[src/rtl/mips_defs.sv]
// mips_defs: shared MIPS opcode/funct encodings and reset PC
package mips_defs;
  localparam logic [5:0] OP_RTYPE = 6'h00;
  localparam logic [5:0] OP_J     = 6'h02;
  localparam logic [5:0] OP_JAL   = 6'h03;
  localparam logic [5:0] OP_BEQ   = 6'h04;
  localparam logic [5:0] OP_ORI   = 6'h0d;
  localparam logic [5:0] OP_LUI   = 6'h0f;
  localparam logic [5:0] OP_LW    = 6'h23;
  localparam logic [5:0] OP_SW    = 6'h2b;
  localparam logic [5:0] FN_JR    = 6'h08;
  localparam logic [5:0] FN_ADDU  = 6'h21;
  localparam logic [5:0] FN_SUBU  = 6'h23;
  localparam logic [31:0] RESET_PC = 32'h0000_3000;
endpackage

[src/rtl/id_stage_gpr.sv]
// gpr: 32x32 register file, two async reads with write-before-read bypass, $0 hardwired to zero
module gpr (
  input  logic        clk,
  input  logic        reset,
  input  logic [4:0]  ra1,
  input  logic [4:0]  ra2,
  output logic [31:0] rd1,
  output logic [31:0] rd2,
  input  logic        we,
  input  logic [4:0]  wa,
  input  logic [31:0] wd
);
  logic [31:0] r_mem [32];
  always_ff @(posedge clk or posedge reset)
    if (reset) for (int i = 0; i < 32; i++) r_mem[i] <= '0;
    else if (we && wa != 5'd0) r_mem[wa] <= wd;
  always_comb begin
    rd1 = ra1 == 5'd0 ? 32'd0 : (we && wa == ra1) ? wd : r_mem[ra1];
    rd2 = ra2 == 5'd0 ? 32'd0 : (we && wa == ra2) ? wd : r_mem[ra2];
  end
endmodule

[src/rtl/id_stage.sv]
// id_stage: IF/ID register, register file, decode, operand forwarding, branch resolution and hazard stall
module id_stage #(
  parameter logic [31:0] RESET_PC = mips_defs::RESET_PC
) (
  input  logic        clk,
  input  logic        reset,
  input  logic [31:0] instr_if,
  input  logic [31:0] pc_if,
  input  logic        wb_we,
  input  logic [4:0]  wb_addr,
  input  logic [31:0] wb_data,
  input  logic        ex_regwrite,
  input  logic        ex_memtoreg,
  input  logic [4:0]  ex_dst,
  input  logic        mem_regwrite,
  input  logic        mem_memtoreg,
  input  logic [4:0]  mem_dst,
  input  logic [31:0] mem_result,
  output logic        pc_en,
  output logic [31:0] pc_id,
  output logic [31:0] instr_id,
  output logic        branch,
  output logic        zero,
  output logic        j,
  output logic        jal,
  output logic        jr,
  output logic [31:0] beq_npc,
  output logic [31:0] tr_rd1_id,
  output logic [31:0] rd2_id,
  output logic [31:0] imm_ext,
  output logic [4:0]  dst_id,
  output logic        bubble
);
  import mips_defs::*;
  logic [31:0] r_pc, r_instr, w_gpr1, w_gpr2;
  logic [5:0]  w_op, w_fn;
  logic [4:0]  w_rs, w_rt, w_rd;
  logic [15:0] w_imm;
  logic w_addu, w_subu, w_ori, w_lui, w_lw, w_sw, w_beq, w_j, w_jal, w_jr;
  logic w_use_rs, w_use_rt, w_ex_rs, w_ex_rt, w_ld_rs, w_ld_rt, w_stall;
  always_ff @(posedge clk or posedge reset)
    if (reset) begin
      r_instr <= '0;
      r_pc    <= RESET_PC;
    end else if (pc_en) begin
      r_instr <= instr_if;
      r_pc    <= pc_if;
    end
  gpr u_gpr (
    .clk(clk), .reset(reset),
    .ra1(w_rs), .ra2(w_rt), .rd1(w_gpr1), .rd2(w_gpr2),
    .we(wb_we), .wa(wb_addr), .wd(wb_data)
  );
  always_comb begin
    w_op     = r_instr[31:26];
    w_fn     = r_instr[5:0];
    w_rs     = r_instr[25:21];
    w_rt     = r_instr[20:16];
    w_rd     = r_instr[15:11];
    w_imm    = r_instr[15:0];
    w_addu   = w_op == OP_RTYPE && w_fn == FN_ADDU;
    w_subu   = w_op == OP_RTYPE && w_fn == FN_SUBU;
    w_jr     = w_op == OP_RTYPE && w_fn == FN_JR;
    w_ori    = w_op == OP_ORI;
    w_lui    = w_op == OP_LUI;
    w_lw     = w_op == OP_LW;
    w_sw     = w_op == OP_SW;
    w_beq    = w_op == OP_BEQ;
    w_j      = w_op == OP_J;
    w_jal    = w_op == OP_JAL;
    w_use_rs = w_addu || w_subu || w_ori || w_lw || w_sw || w_beq || w_jr;
    w_use_rt = w_addu || w_subu || w_sw || w_beq;
    w_ex_rs  = ex_regwrite && ex_dst != 5'd0 && ex_dst == w_rs;
    w_ex_rt  = ex_regwrite && ex_dst != 5'd0 && ex_dst == w_rt;
    w_ld_rs  = mem_regwrite && mem_memtoreg && mem_dst != 5'd0 && mem_dst == w_rs;
    w_ld_rt  = mem_regwrite && mem_memtoreg && mem_dst != 5'd0 && mem_dst == w_rt;
    // branches resolve here, so any in-flight producer of their operands stalls them
    w_stall  = (ex_memtoreg && ((w_use_rs && w_ex_rs) || (w_use_rt && w_ex_rt)))
            || (w_beq && (w_ex_rs || w_ex_rt || w_ld_rs || w_ld_rt))
            || (w_jr && (w_ex_rs || w_ld_rs));
  end
  always_comb begin
    pc_id     = r_pc;
    instr_id  = r_instr;
    pc_en     = !w_stall;
    bubble    = w_stall;
    branch    = w_beq && !w_stall;
    j         = w_j && !w_stall;
    jal       = w_jal && !w_stall;
    jr        = w_jr && !w_stall;
    tr_rd1_id = w_rs == 5'd0 ? 32'd0
              : (mem_regwrite && !mem_memtoreg && mem_dst == w_rs) ? mem_result : w_gpr1;
    rd2_id    = w_rt == 5'd0 ? 32'd0
              : (mem_regwrite && !mem_memtoreg && mem_dst == w_rt) ? mem_result : w_gpr2;
    zero      = tr_rd1_id == rd2_id;
    beq_npc   = r_pc + {{14{w_imm[15]}}, w_imm, 2'b00};
    imm_ext   = w_ori ? {16'd0, w_imm} : w_lui ? {w_imm, 16'd0} : {{16{w_imm[15]}}, w_imm};
    dst_id    = (w_addu || w_subu) ? w_rd : (w_ori || w_lui || w_lw) ? w_rt : w_jal ? 5'd31 : 5'd0;
  end
endmodule

[config.mk]
export PLATFORM = ihp-sg13g2
export DESIGN_NAME = id_stage
export DESIGN_NICKNAME = d
export VERILOG_FILES = /design/src/rtl/mips_defs.sv /design/src/rtl/id_stage_gpr.sv /design/src/rtl/id_stage.sv
export SDC_FILE = /design/constraint.sdc
export NUM_CORES = 2
export LEC_CHECK = 0
export BUFFER_PORTS_ARGS = -buffer_cell sg13g2_buf_2
export CAP_MARGIN = 20
export CORE_MARGIN = 25
export CORE_UTILIZATION = 35
export DETAILED_ROUTE_END_ITERATION = 12
export PLACE_DENSITY = 0.49
export SYNTH_ARGS = -nofsm -noshare
export SYNTH_HDL_FRONTEND = slang
export SYNTH_SLANG_ARGS = --single-unit
[constraint.sdc]
create_clock -name clk -period 25.8 [get_ports clk]
set_clock_uncertainty 0.15 [all_clocks]
set_input_delay 5.16 -clock clk [delete_from_list [all_inputs] [get_ports clk]]
set_output_delay 5.16 -clock clk [all_outputs]
set_load 0.01 [all_outputs]
==> impl_metrics.csv <==
group,metric,value,unit
route,drtIter0Drc,3854,
synth,ys_warn_count,1,
clock_network,cts_inserted_buffers,181,
power_and_ir_drop,p_leak,12700,nW
route,drt-total-wl,373000,µm
die,die_h,609,µm
finish,mostFrequentLayoutCell,"mux2_1",
timing,finalSetupViolCount,0,
power_and_ir_drop,irDropWorstVdd,673,µV
synth,synth-seq-area-share,47.4,%
die,fp.dieW,609,µm
clock_network,cts_sinks,1056,
grt,grtUsagemetal4,1.42,%
grt,grt_pass1_vias,45700,
synth,synthFlopType,"dfrbpq_1",
die,initial_utilization,35.2,%
grt,antenna_found_initial,2,
critical_path,critPathRequiredTime,20490,ps
route,drcViolationCount,0,
finish,final_cell_mix,"mux2_1, dfrbpq_1, buf_1, mux4_1, buf_2",
finish,drive_gt1_share,10.2,%
timing,drv_slew,0,
clock_network,tritoncts,"done",
finish,area_delta_synth_final,10.3,%
critical_path,critPathArrivalTime,8330,ps
placed_design,placed_area,0.112,mm²
clock_network,cts_resized,0,
grt,grt_pass1_wl,490000,µm
finish,regArea,0.0517,mm²
power_and_ir_drop,combPwrFrac,14.4,%
outcome,violations,"fanout limit",
power_and_ir_drop,intPower,4.03,mW
finish,finalInstanceArea,0.120,mm²
power_and_ir_drop,clockPowerShare,31.5,%
synth,synth_cell_types,34,
route,viasPerCell,8.32,
placed_design,hpwlAfterDp,290000,µm
critical_path,cp_cell_sequence,"buf_2 -> nor2b_1 -> nand3_1 -> nor2_2 -> buf_1 -> buf_1 -> a21o_1 -> nor3_1 -> nor4_1 -> xor2_1 -> nor4_1 -> nand3_1 -> nor4_2 -> buf_2",
timing,worstMarginPinSlew,1640,ps
clock_network,cts.root.buffer_cell,"buf_16",
finish,multi_input_area,0.0512,mm²
route,wl_per_cell,69.1,µm
die,core_area,0.310,mm²
route,firstDrtPassIters,5,
finish,fillers,18300,
clock_network,post-cts-setup-buffers,0,
placed_design,io_buffer_count,353,
finish,fin_nets,5538,
timing,fmax,0.0733,GHz
timing,fin_crit,13640,ps
critical_path,max_stage_delay,570,ps
die,tapCellCount,0,
clock_network,htreeDepth,5,
power_and_ir_drop,p_per_area,42.4,mW/mm²
die,num_rows,147,
critical_path,path_max_fanout,8,
grt,grt_overflow,0,
route,postRouteAntennaNets,0,
clock_network,hold_buffers,0,
synth,syn_area,0.109,mm²
grt,grt_use_metal3,21.5,%
grt,use_metal2,27.6,%
synth,ys_ff_latch,1056,
outcome,outcome,"finished with violations",
critical_path,critical_path_class,"input port to primary output",
power_and_ir_drop,p_sw_share,20.7,%
grt,grt-busiest-layer,"Metal2",
clock_network,clk_pin_slew,20,ps
route,dr_total_vias,44900,
synth,synthCells,4665,
power_and_ir_drop,p_switching,1.06,mW
critical_path,worstSetupStartpointType,"input port",
clock_network,clk_path_buf_depth,4,
grt,grt_max_degree,17,
timing,fin_crit_sh,52.8,%
critical_path,crit_path_top_delay_cell,"nor2b_1",
grt,gr-usage-all-layers,12.5,%
timing,drv_fanout,1,
die,ios,354,
critical_path,end_kind,"primary output",
power_and_ir_drop,seq_power_share,54.1,%
worst_hold_path,min_path_type,"register to register",
flow_run,drv_cap,0,
synth,syn_nets,4815,
timing,relSlewSlack,34.6,%
timing,rsz0062_at_grt,"false",
die,die_area,0.370,mm²
clock_network,clk_latency,440,ps
timing,tns,0,ps
timing,timing.final.hold_violations,0,
synth,avgSynthCellArea,23.4,µm²
placed_design,gp_congestion,0.595,
cells in the mapped netlist (8+ instances only):
master / instances / area, µm²
and3_1: 15 / 191
nor3_1: 83 / 753
nor4_1: 37 / 403
buf_2: 112 / 1020
a221oi_1: 95 / 1380
buf_1: 349 / 2530
or3_1: 21 / 267
xor2_1: 37 / 537
buf_4: 98 / 1420
nor2b_1: 29 / 263
a21oi_1: 83 / 753
dfrbpq_1: 1056 / 51700
nand3_1: 62 / 562
and4_1: 8 / 116
xnor2_1: 66 / 958
a22oi_1: 85 / 922
inv_1: 32 / 174
o21ai_1: 219 / 1990
a21o_1: 41 / 521
nand4_1: 35 / 381
buf_8: 45 / 1060
nand2_1: 191 / 1390
or2_1: 15 / 136
mux4_1: 451 / 17200
mux2_1: 1106 / 20100
nor2_1: 170 / 1230
and2_1: 44 / 399
nand2b_1: 60 / 544
critical path: cells and delay by family:
family                 cells  cell delay, ps
buffers and inverters      4             720
XOR/XNOR                   1             130
AO/OA/AOI/OAI              1             120
AND/OR/NAND/NOR            8            2190
power by group through the flow:
stage	combinational (mW)	clock (mW)	sequential, mW
2_1_floorplan	0.504	0	2.88
5_1_grt	0.777	1.65	2.79
3_3_place_gp	0.727	0	2.77
3_5_place_dp	0.725	0	2.77
6_report	0.736	1.61	2.76
4_1_cts	0.729	1.59	2.76
flip-flops by register name (all words and copies together) (netlist names):
signal / count
instr_id: 32
u_gpr.r_mem: 992
pc_id: 32
stage by stage:
step | setup slack (ps) | utilization (%) | std cells | hold slack, ps | power, mW
after floorplan | 2610 | - | 4665 | 113 | 3.38
after global placement | 12310 | 36.2 | 5205 | 130 | 3.50
after detailed placement | 12220 | 36.2 | 5205 | 128 | 3.50
after CTS | 12230 | 38.9 | 5390 | 136 | 5.08
after global routing | 11980 | 38.9 | 5390 | 154 | 5.22
final | 12160 | 38.9 | 5391 | 134 | 5.10
worst paths after layout:
kind | start | end | slack [ps] | cells past startpoint
setup / recovery | mem_regwrite | zero | 12160 | 14
setup reg to reg | instr_id[23] | pc_id[24] | 21200 | 17
hold / removal | pc_id[12] | pc_id[12] | 130 | 2
min in group asynchronous | reset | u_gpr.r_mem[447] | 4940 | 2
max in group asynchronous | reset | u_gpr.r_mem[644] | 18050 | 12
hold reg to reg | pc_id[12] | pc_id[12] | 130 | 2
final cells by class:
| type | instances | area share, % |
|---|---|---|
| sequential | 1056 | 42.9 |
| multi-input combinational | 2970 | 42.5 |
| timing repair buffer | 1145 | 7.43 |
| clock buffer | 185 | 6.97 |
| inverter | 34 | 0.157 |
| antenna | 1 | 0.00452 |
routing by layer:
layer | wire [µm] | part of all wire [%]
Metal5 | 2210 | 0.59
Metal4 | 23400 | 6.3
Metal3 | 178000 | 48
Metal2 | 169000 | 45
kinds of logic (layout without fill, tap and decap cells):
| kind of cell | Yosys count | count (layout) | share of synthesized area, % |
|---|---|---|---|
| buf+inv | 639 | 1364 | 5.74 |
| xor+xnor | 103 | 103 | 1.37 |
| mux | 1557 | 1557 | 34.1 |
| simple gates | 787 | 787 | 6.29 |
| other cells | 0 | 1 | 0 |
| flops | 1056 | 1056 | 47.4 |
| compound gates | 523 | 523 | 5.09 |
Note: power is estimated with default switching activity, not from simulation.
